$ cat config.mk
export PLATFORM = ihp-sg13g2
export DESIGN_NAME = logic_unit_pipe
export DESIGN_NICKNAME = d
export VERILOG_FILES = /design/src/rtl/logic_unit_pkg.sv /design/src/rtl/logic_unit_pipe_op_core.sv /design/src/rtl/logic_unit_pipe.sv
export SDC_FILE = /design/constraint.sdc
export NUM_CORES = 1
export LEC_CHECK = 0
export ABC_AREA = 0
export ABC_CLOCK_PERIOD_IN_PS = 2100
export BUFFER_PORTS_ARGS = -buffer_cell sg13g2_buf_2
export CAP_MARGIN = 20
export CORE_MARGIN = 25
export CORE_UTILIZATION = 40
export CTS_BUF_LIST = sg13g2_buf_16
export DETAILED_ROUTE_END_ITERATION = 8
export HOLD_SLACK_MARGIN = 0.08
export PLACE_DENSITY_LB_ADDON = 0.2
export SYNTH_ARGS = -nofsm -noshare
export SYNTH_HDL_FRONTEND = slang
export SYNTH_HIERARCHICAL = 1
export SYNTH_SLANG_ARGS = --single-unit
export TNS_END_PERCENT = 30
$ cat constraint.sdc
create_clock -name clk -period 2.1 [get_ports clk]
set_input_delay 0.105 -clock clk [delete_from_list [all_inputs] [get_ports clk]]
set_output_delay 0.105 -clock clk [all_outputs]
set_load 0.005 [all_outputs]
$ cat src/rtl/logic_unit_pkg.sv
// Shared encodings for the registered bitwise logic unit:
// operation selects and burst-accumulate FSM states.
package logic_unit_pkg;

   localparam logic [2:0] OP_AND  = 3'b000;
   localparam logic [2:0] OP_OR   = 3'b001;
   localparam logic [2:0] OP_XOR  = 3'b010;
   localparam logic [2:0] OP_NAND = 3'b011;
   localparam logic [2:0] OP_NOR  = 3'b100;
   localparam logic [2:0] OP_XNOR = 3'b101;
   localparam logic [2:0] OP_ANDN = 3'b110;
   localparam logic [2:0] OP_PASS = 3'b111;

   typedef enum logic {
      IDLE  = 1'b0,
      ACCUM = 1'b1
   } state_t;

endpackage

$ cat src/rtl/logic_unit_pipe_op_core.sv
// Combinational WIDTH-bit bitwise function y = f(op, a, b); shared by the
// single-op path and the accumulate fold.
module logic_op_core
   import logic_unit_pkg::*;
#(
   parameter int WIDTH = 32
) (
   input  logic [2:0]       op,
   input  logic [WIDTH-1:0] a,
   input  logic [WIDTH-1:0] b,
   output logic [WIDTH-1:0] y
);

   always_comb begin
      y = a;
      case (op)
         OP_AND:  y = a & b;
         OP_OR:   y = a | b;
         OP_XOR:  y = a ^ b;
         OP_NAND: y = ~(a & b);
         OP_NOR:  y = ~(a | b);
         OP_XNOR: y = ~(a ^ b);
         OP_ANDN: y = a & ~b;
         OP_PASS: y = a;
      endcase
   end

endmodule

$ cat src/rtl/logic_unit_pipe.sv
// Registered bitwise logic unit with valid/ready handshake, 1-cycle latency and
// an accumulate mode that folds a burst of in1 words into a single result.
module logic_unit_pipe
   import logic_unit_pkg::*;
#(
   parameter  int WIDTH     = 32,
   parameter  int MAX_BURST = 16,
   localparam int BW        = $clog2(MAX_BURST + 1)
) (
   input  logic             clk,
   input  logic             rst_n,
   input  logic             in_valid,
   output logic             in_ready,
   input  logic [2:0]       in_op,
   input  logic             in_acc,
   input  logic             in_last,
   input  logic [WIDTH-1:0] in1,
   input  logic [WIDTH-1:0] in2,
   output logic             out_valid,
   input  logic             out_ready,
   output logic [WIDTH-1:0] out,
   output logic             out_zero,
   output logic             out_ones,
   output logic [BW-1:0]    out_beats,
   output logic             out_trunc
);

   localparam logic [BW-1:0] BURST_LIMIT = BW'(MAX_BURST);
   localparam logic [BW-1:0] ONE_BEAT    = BW'(1);

   state_t           state_p1;
   logic [WIDTH-1:0] acc_p1;
   logic [2:0]       op_p1;
   logic [BW-1:0]    cnt_p1;

   logic             accept;
   logic             acc_first;
   logic             acc_cont;
   logic             burst_end;
   logic [2:0]       core_op;
   logic [WIDTH-1:0] core_a;
   logic [WIDTH-1:0] core_b;
   logic [WIDTH-1:0] core_y;
   logic [BW-1:0]    cnt_next;
   logic             vld_p0;
   logic [WIDTH-1:0] result_p0;
   logic [BW-1:0]    beats_p0;
   logic             trunc_p0;

   // Ready whenever the output slot is empty or being drained this cycle.
   assign in_ready = rst_n & (~out_valid | out_ready);

   // Stage p0: operand selection and the shared bitwise core
   always_comb begin
      accept    = in_valid & in_ready;
      acc_first = in_acc & (state_p1 == IDLE);
      acc_cont  = in_acc & (state_p1 == ACCUM);
      core_op   = acc_cont ? op_p1  : in_op;
      core_a    = acc_cont ? acc_p1 : in1;
      core_b    = acc_cont ? in1    : in2;
      cnt_next  = cnt_p1 + 1'b1;
      burst_end = in_last | (cnt_next == BURST_LIMIT);
      result_p0 = acc_first ? in1 : core_y;
      beats_p0  = acc_cont ? cnt_next : ONE_BEAT;
      trunc_p0  = acc_cont & ~in_last;
      vld_p0    = accept & (~in_acc | (acc_first & in_last) | (acc_cont & burst_end));
   end

   logic_op_core #(
      .WIDTH (WIDTH)
   ) u_core (
      .op (core_op),
      .a  (core_a),
      .b  (core_b),
      .y  (core_y)
   );

   // Burst FSM: single-op beats leave the accumulator untouched.
   always_ff @(posedge clk) begin
      if (!rst_n) begin
         state_p1 <= IDLE;
         acc_p1   <= '0;
         op_p1    <= OP_AND;
         cnt_p1   <= '0;
      end else if (accept && in_acc) begin
         case (state_p1)
            IDLE: begin
               if (!in_last) begin
                  acc_p1   <= in1;
                  op_p1    <= in_op;
                  cnt_p1   <= ONE_BEAT;
                  state_p1 <= ACCUM;
               end
            end
            ACCUM: begin
               if (burst_end) begin
                  acc_p1   <= '0;
                  cnt_p1   <= '0;
                  state_p1 <= IDLE;
               end else begin
                  acc_p1 <= core_y;
                  cnt_p1 <= cnt_next;
               end
            end
            default: state_p1 <= IDLE;
         endcase
      end
   end

   // Stage p1: output register; holds while the consumer stalls
   always_ff @(posedge clk) begin
      if (!rst_n) begin
         out_valid <= 1'b0;
         out       <= '0;
         out_zero  <= 1'b0;
         out_ones  <= 1'b0;
         out_beats <= '0;
         out_trunc <= 1'b0;
      end else if (vld_p0) begin
         out_valid <= 1'b1;
         out       <= result_p0;
         out_zero  <= ~|result_p0;
         out_ones  <= &result_p0;
         out_beats <= beats_p0;
         out_trunc <= trunc_p0;
      end else if (out_ready) begin
         out_valid <= 1'b0;
      end
   end

endmodule

==> metrics.cfg, run 1 <==
[setup_path]
cp_slowest_cell=buf_1
path_cells=nand2_2, mux2_1, buf_2, buf_1, buf_1, or2_1, a22oi_1, o21ai_1, nand4_1, nor3_1, a22oi_1, o21ai_1
crit_arrival_ns=2.04
cp.required_ns=2.19
start_kind=flip-flop
endpoint_kind=flip-flop
cpPeakStageDelay_ns=0.20
cp_max_fo=8
path_class=flip-flop to flip-flop

[detailed_routing]
ant_nets=0
drt_iter0_drc=416
drc=0
totalWireLength_mm=32.9
wl_per_cell_um=28.8
dr.pass1.iters=5
via_count=7129
via_per_inst=6.24

[grt]
grtUsageTotal_pct=8.28
grt_max_degree=17
grt_pass1_vias=7255
grt-ovfl-total=0
antenna_found_initial=0
grt_first_pass_wirelength_mm=48.9

[floorplan]
start_util_pct=41.2
io-pin-count=115
die_x_um=228
core_um2=30900
die_h_um=228
row_count=46
tapCellCount=0
die_area_um2=52200

[cts]
numClockSinks=82
cts_root_buf=buf_16
cts_tree=built
clk_latency_ns=0.22
htree_levels=4
clk_pin_slew_worst_paths_ns=0.03
numCtsBuffers=17
cts_max_path_buffers=2

[placement]
gp_congestion=0.537
dp_hpwl_mm=26.7
io_buffers=114

[timing]
fmax_ghz=0.514
clock_skew_ns=0.00696
setup_violations=0
rsz0062_at_grt=false
fin_crit_ns=1.94
setup_tns_ns=0
slew_headroom_pct=88.4
post-route-period-util_pct=92.6
hold_viol=0
tightest_slew_ns=0.291
slew_violations=0
drv_fanout=1

[power]
sequentialPowerShare_pct=45.5
swShare_pct=22.4
ir_worst_vdd_uv=8190
p_comb_share_pct=18.6
power.switching_mw=1.10
clkPwrFrac_pct=35.9
p_per_area_nw_per_um2=316
leakage_nw=1040
p_int_mw=3.79

[run_status]
outcome=finished, violations left
violations=max-fanout violations

[synthesis]
synthCells=840
ys_ff_latch=82
syn_avg_cell_area_um2=15.2
syn_area_um2=12700
seq_area_frac_synth_pct=31.6
yosys_warnings=4
ys_types=37

[worst_hold_path]
hp-class=input port to flip-flop

[finish]
drive_above_1_share_pct=15.5
area_delta_synth_final_pct=21.7
antenna_cells=0
utilization_pct=50.2
final_nets=1203

[run]
cap_viol_max_count=0

## through the flow
step | std cells | power (mW) | setup slack, ns | hold WS, ns | instance area [um2]
final | 1142 | 4.89 | 0.155 | 0.133 | 15500
after global placement | 1102 | 3.12 | 0.0901 | 0.284 | 14500
after floorplan | 921 | 2.85 | 0.251 | 0.201 | 13300
after CTS | 1137 | 4.90 | 0.0438 | 0.118 | 15400
after detailed placement | 1102 | 3.12 | 0.0529 | 0.284 | 14500
after global routing | 1142 | 5.07 | 0.00377 | 0.110 | 15500
## worst max-delay path: cells and delay by family, from the launching register on
kind,cells,cell delay [ns]
multiplexers,1,0.18
buffers and inverters,3,0.46
AND/OR/NAND/NOR,4,0.59
AO/OA/AOI/OAI,4,0.41
flip-flops,1,0.18
## cells in the final DEF, fill, tap and decap left out, types with 2 or more instances in the layout
cell type	count
nand4_1	19
mux2_1	98
inv_1	17
nor2b_1	38
dlygate4sd3_1	4
o21ai_1	75
buf_16	17
and4_1	35
nor3_1	40
nand2_1	16
xor2_1	34
a21oi_2	2
tiehi	82
nor4_1	15
a22oi_1	68
a221oi_1	32
nor2_2	2
nor2_1	100
dfrbpq_1	82
buf_4	5
and3_1	2
or2_1	34
buf_2	137
nor2b_2	2
nand3_1	7
or3_1	2
buf_8	6
a21oi_1	43
or4_1	2
buf_1	115
## final timing paths
kind	from	depth (start not counted)	endpoint	slack (ns)
max	state_p1$_SDFFE_PN0P_	12	out_ones$_SDFFE_PN0P_	0.16
min	out_ready	3	out_valid$_SDFFE_PN0P_	0.13
max reg2reg	state_p1$_SDFFE_PN0P_	12	out_ones$_SDFFE_PN0P_	0.16
min reg2reg	out_beats[3]$_SDFFE_PN0P_	2	out_beats[3]$_SDFFE_PN0P_	0.29
## synthesized netlist by cell type (all sizes together)
library cell / number / share of area [%]
a21o: 1 / 0.10
tiehi: 1 / 0.057
o21ai: 75 / 5.3
buf: 77 / 8.2
nand3: 7 / 0.50
a22oi: 68 / 5.8
inv: 4 / 0.21
xor2: 34 / 3.9
xnor2: 1 / 0.11
nor4: 16 / 1.4
and3: 2 / 0.20
nand2: 17 / 0.97
or2: 34 / 2.4
nor2: 102 / 5.9
nand4: 19 / 1.6
mux2: 99 / 14
nor3: 41 / 3.0
nand2b: 2 / 0.19
or4: 2 / 0.23
a221oi: 32 / 3.7
a21oi: 45 / 3.3
dfrbpq: 82 / 32
and2: 1 / 0.071
or3: 2 / 0.20
nor2b: 40 / 2.9
and4: 35 / 4.0
nand3b: 1 / 0.10
## sequential cells by signal, summed over array words and instances, names as in the netlist
signal     count
out_ones       1
out_zero       1
acc_p1        32
state_p1       1
op_p1          3
out_trunc      1
out           32
out_beats      5
out_valid      1
cnt_p1         5
## per-layer routing
metal,vias to the layer above,wire length [um],global-route usage [%]
Metal2,3292,16900,19.7
Metal4,0,679,0.0676
Metal3,136,15300,13.9
Metal1,3701,-,-
Metal5,-,0,0
## power groups by stage
stage	combinational, mW	clock, mW	sequential, mW
after floorplan	0.608	0	2.24
after global placement	0.875	0	2.24
after detailed placement	0.880	0	2.24
after CTS	0.889	1.78	2.23
after global routing	0.996	1.84	2.23
final	0.908	1.75	2.23
## what timing repair did
item	in CTS	in global routing
setup buffers	0	5
gates resized for setup	0	5
hold buffers	4	0
endpoints found under the setup margin	0	3
endpoints found under the hold margin	4	0
## cell families after synthesis
group | share of synthesized area (%)
AOI/OAI and AO/OA | 18.2
xor gates and xnor gates | 3.99
buffers and inverters | 8.46
DFF | 31.6
muxes | 14.1
other | 0.0570
and+or+nand+nor | 23.6
## area by class of cell
| cell class | instances | area (um2) |
|---|---|---|
| fillers | 1870 | 15400 |
| multi-input cells | 676 | 7640 |
| flip-flops and latches | 82 | 4020 |
| repair buffers | 267 | 2360 |
| clock buffers | 17 | 771 |
| tie cells | 82 | 595 |
| clock inverters | 14 | 76.2 |
| inverters | 4 | 27.2 |
Note: power is estimated with default switching activity, not from simulation.
==> run 2, diff against run 1 <==
- CORE_UTILIZATION: 40 -> 44
==> metrics.cfg, run 2 (synthesis gave the netlist of run 1 again) <==
[timing]
clock_skew_ns=0.0262  ; was 0.00696 ns
rsz0062_at_grt=true  ; was false
drv_fanout=1  ; unchanged
hold_viol=0  ; unchanged
slew_headroom_pct=84.7  ; was 88.4%
tightest_slew_ns=0.383  ; was 0.291 ns
worst_slack_ns=0.171  ; was 0.155 ns
setup_tns_ns=0  ; unchanged
post-route-period-util_pct=91.9  ; was 92.6%
fin_crit_ns=1.93  ; was 1.94 ns
fmax_ghz=0.518  ; was 0.514 GHz
setup_violations=0  ; unchanged
slew_violations=0  ; unchanged

[setup_path]
cp_slowest_cell=dfrbpq_1  ; was buf_1
reg2reg_from=state_p1$_SDFFE_PN0P_  ; unchanged
crit_arrival_ns=2.01  ; was 2.04 ns
startpoint=state_p1$_SDFFE_PN0P_  ; unchanged
path_class=flip-flop to flip-flop  ; unchanged
cp.required_ns=2.18  ; was 2.19 ns
path_cells=nand2_2, buf_1, buf_1, buf_4, buf_2, mux2_2, and4_1, a221oi_1, o21ai_1, buf_2, nor4_2, and3_1, a22oi_1, o21ai_1  ; was nand2_2, mux2_1, buf_2, buf_1, buf_1, or2_1, a22oi_1, o21ai_1, nand4_1, nor3_1, a22oi_1, o21ai_1
endpoint_kind=flip-flop  ; unchanged
start_kind=flip-flop  ; unchanged
cpPeakStageDelay_ns=0.18  ; was 0.20 ns
r2r_slack_ns=0.17  ; was 0.16 ns
cp_max_fo=8  ; unchanged

[power]
p_int_mw=3.83  ; was 3.79 mW
swShare_pct=22.4  ; about the same
ir_worst_vdd_uv=4280  ; was 8190 uV
power.switching_mw=1.10  ; about the same
sequentialPowerShare_pct=45.1  ; was 45.5%
p_per_area_nw_per_um2=310  ; was 316 nW/um2
p_comb_share_pct=19.5  ; was 18.6%
leakage_nw=847  ; was 1040 nW
clkPwrFrac_pct=35.4  ; was 35.9%

[detailed_routing]
ant_nets=0  ; unchanged
totalWireLength_mm=33.1  ; was 32.9 mm
dr.pass1.iters=4  ; was 5
metal3_length_mm=15.2  ; was 15.3 mm
drt_iter0_drc=475  ; was 416
via_per_inst=6.27  ; was 6.24
drc=0  ; unchanged
via_count=7388  ; was 7129
dr_wl_metal4_mm=1.38  ; was 679 um
wl_per_cell_um=28.1  ; was 28.8 um
wl_metal2_mm=16.5  ; was 16.9 mm

[finish]
final_common_cell=buf_2  ; unchanged
layout_common_cells=buf_2 (148), buf_1 (133), nor2_1 (100), mux2_1 (88)  ; was buf_2 (137), buf_1 (115), nor2_1 (100), mux2_1 (98)
drive_above_1_share_pct=17.7  ; was 15.5%
antenna_cells=0  ; unchanged
utilization_pct=56.5  ; was 50.2%
area_delta_synth_final_pct=25.1  ; was 21.7%
fillCellCount=1642  ; was 1870
final_nets=1239  ; was 1203
largest_registers=acc_p1 x32, out x32  ; unchanged

[cts]
cts_tree=built  ; unchanged
numCtsBuffers=17  ; unchanged
htree_levels=4  ; unchanged
cts_root_buf=buf_16  ; unchanged
numClockSinks=82  ; unchanged
clk_latency_ns=0.23  ; was 0.22 ns
clk_pin_slew_worst_paths_ns=0.03  ; about the same
cts_max_path_buffers=2  ; unchanged

[grt]
gr-usage-metal2_pct=21.8  ; was 19.7%
metal3_usage_pct=14.8  ; was 13.9%
grt_use_metal4_pct=0.146  ; was 0.0676%
grt_max_degree=17  ; unchanged
grt-ovfl-total=0  ; unchanged
grt_first_pass_wirelength_mm=50.0  ; was 48.9 mm
grt_pass1_vias=7315  ; was 7255
antenna_found_initial=0  ; unchanged
grt.busiest_layer=Metal2  ; unchanged
grtUsageTotal_pct=9.00  ; was 8.28%

[placement]
io_buffers=114  ; unchanged
pre_cts_ws_ns=-0.0836  ; was 0.0529 ns
dp_hpwl_mm=26.5  ; was 26.7 mm
gp_congestion=0.523  ; was 0.537

[floorplan]
io-pin-count=115  ; unchanged
tapCellCount=0  ; unchanged
core_um2=28200  ; was 30900 um2
die_area_um2=48400  ; was 52200 um2
die_h_um=220  ; was 228 um
start_util_pct=45.2  ; was 41.2%
die_x_um=220  ; was 228 um
row_count=44  ; was 46

[run_status]
violations=max-fanout violations  ; unchanged
outcome=finished, violations left  ; unchanged

[run]
cap_viol_max_count=0  ; unchanged

[worst_hold_path]
hold_path.startpoint=rst_n  ; was out_ready
hp-class=input port to flip-flop  ; unchanged

==> run 2: metrics by stage <==
| stage | cell area (um2) | power, mW | hold WS, ns | std cells |
|---|---|---|---|---|
| floorplan | 13300 | 2.85 | 0.201 | 921 |
| global placement | 14600 | 3.13 | 0.280 | 1113 |
| detailed placement | 14600 | 3.14 | 0.289 | 1114 |
| CTS | 15500 | 4.90 | 0.0931 | 1148 |
| global route | 15900 | 5.13 | 0.0821 | 1178 |
| finish | 15900 | 4.93 | 0.118 | 1178 |
==> run 2: cell type report <==
cell class | count | area (um2) | share of cell area, %
Clock buffer | 17 | 771 | 4.84
Clock inverter | 14 | 76.2 | 0.479
Inverter | 4 | 27.2 | 0.171
Multi-Input combinational cell | 676 | 7700 | 48.4
Sequential cell | 82 | 4020 | 25.2
Tie cell | 82 | 595 | 3.74
Timing Repair Buffer | 303 | 2730 | 17.2
==> run 2: worst paths after layout <==
check                              endpoint  cells past startpoint
setup / recovery      out_zero$_SDFFE_PN0P_                     14
hold / removal    out_beats[0]$_SDFFE_PN0P_                      3
setup reg to reg      out_zero$_SDFFE_PN0P_                     14
hold reg to reg   out_beats[3]$_SDFFE_PN0P_                      2
==> run 2: per-layer routing <==
| metal | vias to the layer above | share of wire (%) |
|---|---|---|
| Metal1 | 3772 | - |
| Metal2 | 3401 | 50 |
| Metal3 | 212 | 46 |
| Metal4 | 3 | 4.2 |
| Metal5 | - | 0.066 |
==> run 2: power by group through the flow <==
stage / registers (mW) / logic [mW] / clock network [mW]
2_1_floorplan: 2.24 / 0.608 / 0
3_5_place_dp: 2.24 / 0.896 / 0
6_report: 2.23 / 0.962 / 1.75
4_1_cts: 2.23 / 0.903 / 1.77
3_3_place_gp: 2.24 / 0.887 / 0
5_1_grt: 2.23 / 1.05 / 1.85
==> run 2: critical path, delay by kind of cell, from the launching register on <==
| family | cells | cell delay [ns] |
|---|---|---|
| buf+inv | 5 | 0.51 |
| simple gates | 4 | 0.55 |
| flops | 1 | 0.18 |
| compound gates | 4 | 0.37 |
| mux | 1 | 0.17 |
==> run 2: repair_timing <==
item | CTS | global route
pin swaps | 0 | 23
setup buffers | 0 | 30
hold buffers | 3 | 1
endpoints found under the setup margin | 2 | 2
hold endpoints to repair | 3 | 1
gates resized for setup | 2 | 32
==> run 3, diff against run 2 <==
- PLACE_DENSITY_LB_ADDON: 0.2 -> default
==> metrics.cfg, run 3 (synthesis gave the netlist of run 1 again) <==
[run_status]
outcome=finished, violations left  ; unchanged
violations=max-fanout violations  ; unchanged

[floorplan]
die_h_um=220  ; unchanged
start_util_pct=45.2  ; unchanged
core_um2=28200  ; unchanged
io-pin-count=115  ; unchanged
die_area_um2=48400  ; unchanged
row_count=44  ; unchanged
tapCellCount=0  ; unchanged
die_x_um=220  ; unchanged

[finish]
layout_common_cells=buf_2 (143), buf_1 (128), nor2_1 (100), mux2_1 (94)  ; was buf_2 (148), buf_1 (133), nor2_1 (100), mux2_1 (88)
area_delta_synth_final_pct=23.7  ; was 25.1%
drive_above_1_share_pct=16.9  ; was 17.7%
final_common_cell=buf_2  ; unchanged
layout.cells.non_filler=1163  ; was 1178
final_nets=1224  ; was 1239
fillCellCount=1630  ; was 1642
largest_registers=acc_p1 x32, out x32  ; unchanged
antenna_cells=0  ; unchanged

[placement]
pre_cts_ws_ns=-0.0628  ; was -0.0836 ns
dpl.cell_count=1099  ; was 1114
dp_hpwl_mm=26.6  ; was 26.5 mm
io_buffers=114  ; unchanged
gp_congestion=0.558  ; was 0.523

[cts]
clk_latency_ns=0.22  ; was 0.23 ns
cts_root_buf=buf_16  ; unchanged
cts_max_path_buffers=2  ; unchanged
htree_levels=4  ; unchanged
numCtsBuffers=17  ; unchanged
clk_pin_slew_worst_paths_ns=0.03  ; about the same
numClockSinks=82  ; unchanged
cts_tree=built  ; unchanged

[detailed_routing]
drc=0  ; unchanged
totalWireLength_mm=33.0  ; was 33.1 mm
via_count=7283  ; was 7388
dr.pass1.iters=5  ; was 4
drt_iter0_drc=507  ; was 475
ant_nets=0  ; unchanged
wl_per_cell_um=28.3  ; was 28.1 um
via_per_inst=6.26  ; was 6.27

[grt]
grt_max_degree=17  ; unchanged
grt-ovfl-total=0  ; unchanged
grt_pass1_vias=7224  ; was 7315
antenna_found_initial=0  ; unchanged
grtUsageTotal_pct=8.76  ; was 9.00%
grt_first_pass_wirelength_mm=48.4  ; was 50.0 mm

[power]
ir_worst_vdd_uv=23100  ; was 4280 uV
power.switching_mw=1.09  ; was 1.10 mW
p_per_area_nw_per_um2=311  ; was 310 nW/um2
leakage_nw=861  ; was 847 nW
sequentialPowerShare_pct=45.4  ; was 45.1%
swShare_pct=22.2  ; was 22.4%
p_comb_share_pct=19.3  ; was 19.5%
p_int_mw=3.81  ; was 3.83 mW
clkPwrFrac_pct=35.2  ; was 35.4%

[timing]
slew_violations=0  ; unchanged
clock_skew_ns=0.00819  ; was 0.0262 ns
rsz0062_at_grt=true  ; unchanged
worst_slack_ns=0.0629  ; was 0.171 ns
fin_crit_ns=2.04  ; was 1.93 ns
setup_violations=0  ; unchanged
drv_fanout=1  ; unchanged
post-route-period-util_pct=97.0  ; was 91.9%
slew_headroom_pct=85.1  ; was 84.7%
fmax_ghz=0.491  ; was 0.518 GHz
tightest_slew_ns=0.374  ; was 0.383 ns
hold_viol=0  ; unchanged

[run]
cap_viol_max_count=0  ; unchanged

[setup_path]
cp_slowest_cell=mux2_1  ; was dfrbpq_1
crit_arrival_ns=2.12  ; was 2.01 ns
endpoint_kind=flip-flop  ; unchanged
start_kind=flip-flop  ; unchanged
path_class=flip-flop to flip-flop  ; unchanged
cpLargestDelayFamily=compound AO/OA/AOI/OAI gates  ; was simple AND/OR/NAND/NOR gates
cp.required_ns=2.19  ; was 2.18 ns
cp_max_fo=8  ; unchanged
cpPeakStageDelay_ns=0.23  ; was 0.18 ns
path_cells=nand2_2, buf_4, buf_8, buf_1, mux2_1, nor2b_1, a221oi_1, o21ai_1, nor3_1, and4_1, a22oi_1, o21ai_1  ; was nand2_2, buf_1, buf_1, buf_4, buf_2, mux2_2, and4_1, a221oi_1, o21ai_1, buf_2, nor4_2, and3_1, a22oi_1, o21ai_1
cp_num_buf_inv=3  ; was 5
crit_top_cell=o21ai_1

[worst_hold_path]
hp-class=input port to flip-flop  ; unchanged

## run 3: cell types whose count changed in the layout (fill, tap and decap cells not counted), sizes merged
cell	before	now
buf	316	301
## run 3: per-stage QoR
stage	util, %	TNS (ns)	area, um2	hold slack [ns]	power, mW
final	55.9	0	15700	0.161	4.90
after global routing	55.9	-0.0434	15700	0.105	5.08
after CTS	54.5	0	15400	0.0959	4.86
after detailed placement	51.3	-0.0628	14500	0.287	3.12
after global placement	51.3	0	14500	0.278	3.11
after floorplan	-	0	13300	0.201	2.85
## run 3: area by class of cell
cell class | count | area (um2) | share of cell area (%)
Sequential cell | 82 | 4020 | 25.5
Tie cell | 82 | 595 | 3.78
Inverter | 4 | 27.2 | 0.173
Timing Repair Buffer | 288 | 2530 | 16.1
Clock inverter | 14 | 76.2 | 0.484
Multi-Input combinational cell | 676 | 7720 | 49.1
Clock buffer | 17 | 771 | 4.90
## run 3: repair_timing
action                                  CTS  global route
resized for setup                         2            30
setup buffers                             0            29
hold buffers                              3             1
pin swaps                                 0            20
hold endpoints to repair                  3             1
endpoints found under the setup margin    1             2
## run 3: path summary, 6_finish.rpt
| path | startpoint | end | slack, ns | depth (start not counted) |
|---|---|---|---|---|
| worst min register to register | out_beats[4]$_SDFFE_PN0P_ | out_beats[4]$_SDFFE_PN0P_ | 0.30 | 2 |
| worst max register to register | state_p1$_SDFFE_PN0P_ | out_zero$_SDFFE_PN0P_ | 0.06 | 12 |
| worst min-delay path | rst_n | cnt_p1[0]$_SDFFE_PN0P_ | 0.16 | 3 |
| worst max-delay path | state_p1$_SDFFE_PN0P_ | out_zero$_SDFFE_PN0P_ | 0.06 | 12 |
## run 3: metal layers
metal   track usage, %  share of wire [%]  routed length [um]
Metal3            14.6                 46               15100
Metal5               0                  0                   0
Metal2            20.8                 50               16400
Metal4           0.355                4.5                1470
## run 3: worst reg2reg max path: stages, from the launching register on
cell      delay, ns
dfrbpq_1       0.18
nand2_2        0.10
buf_4          0.16
buf_8          0.10
buf_1          0.14
mux2_1         0.23
nor2b_1        0.10
a221oi_1       0.22
o21ai_1        0.18
nor3_1         0.14
and4_1         0.19
a22oi_1        0.07
o21ai_1        0.09
## run 3: power by group through the flow
stage | logic (mW) | clock network [mW] | registers, mW
5_1_grt | 1.03 | 1.81 | 2.23
6_report | 0.948 | 1.73 | 2.23
4_1_cts | 0.885 | 1.75 | 2.23
2_1_floorplan | 0.608 | 0 | 2.24
3_3_place_gp | 0.868 | 0 | 2.24
3_5_place_dp | 0.878 | 0 | 2.24
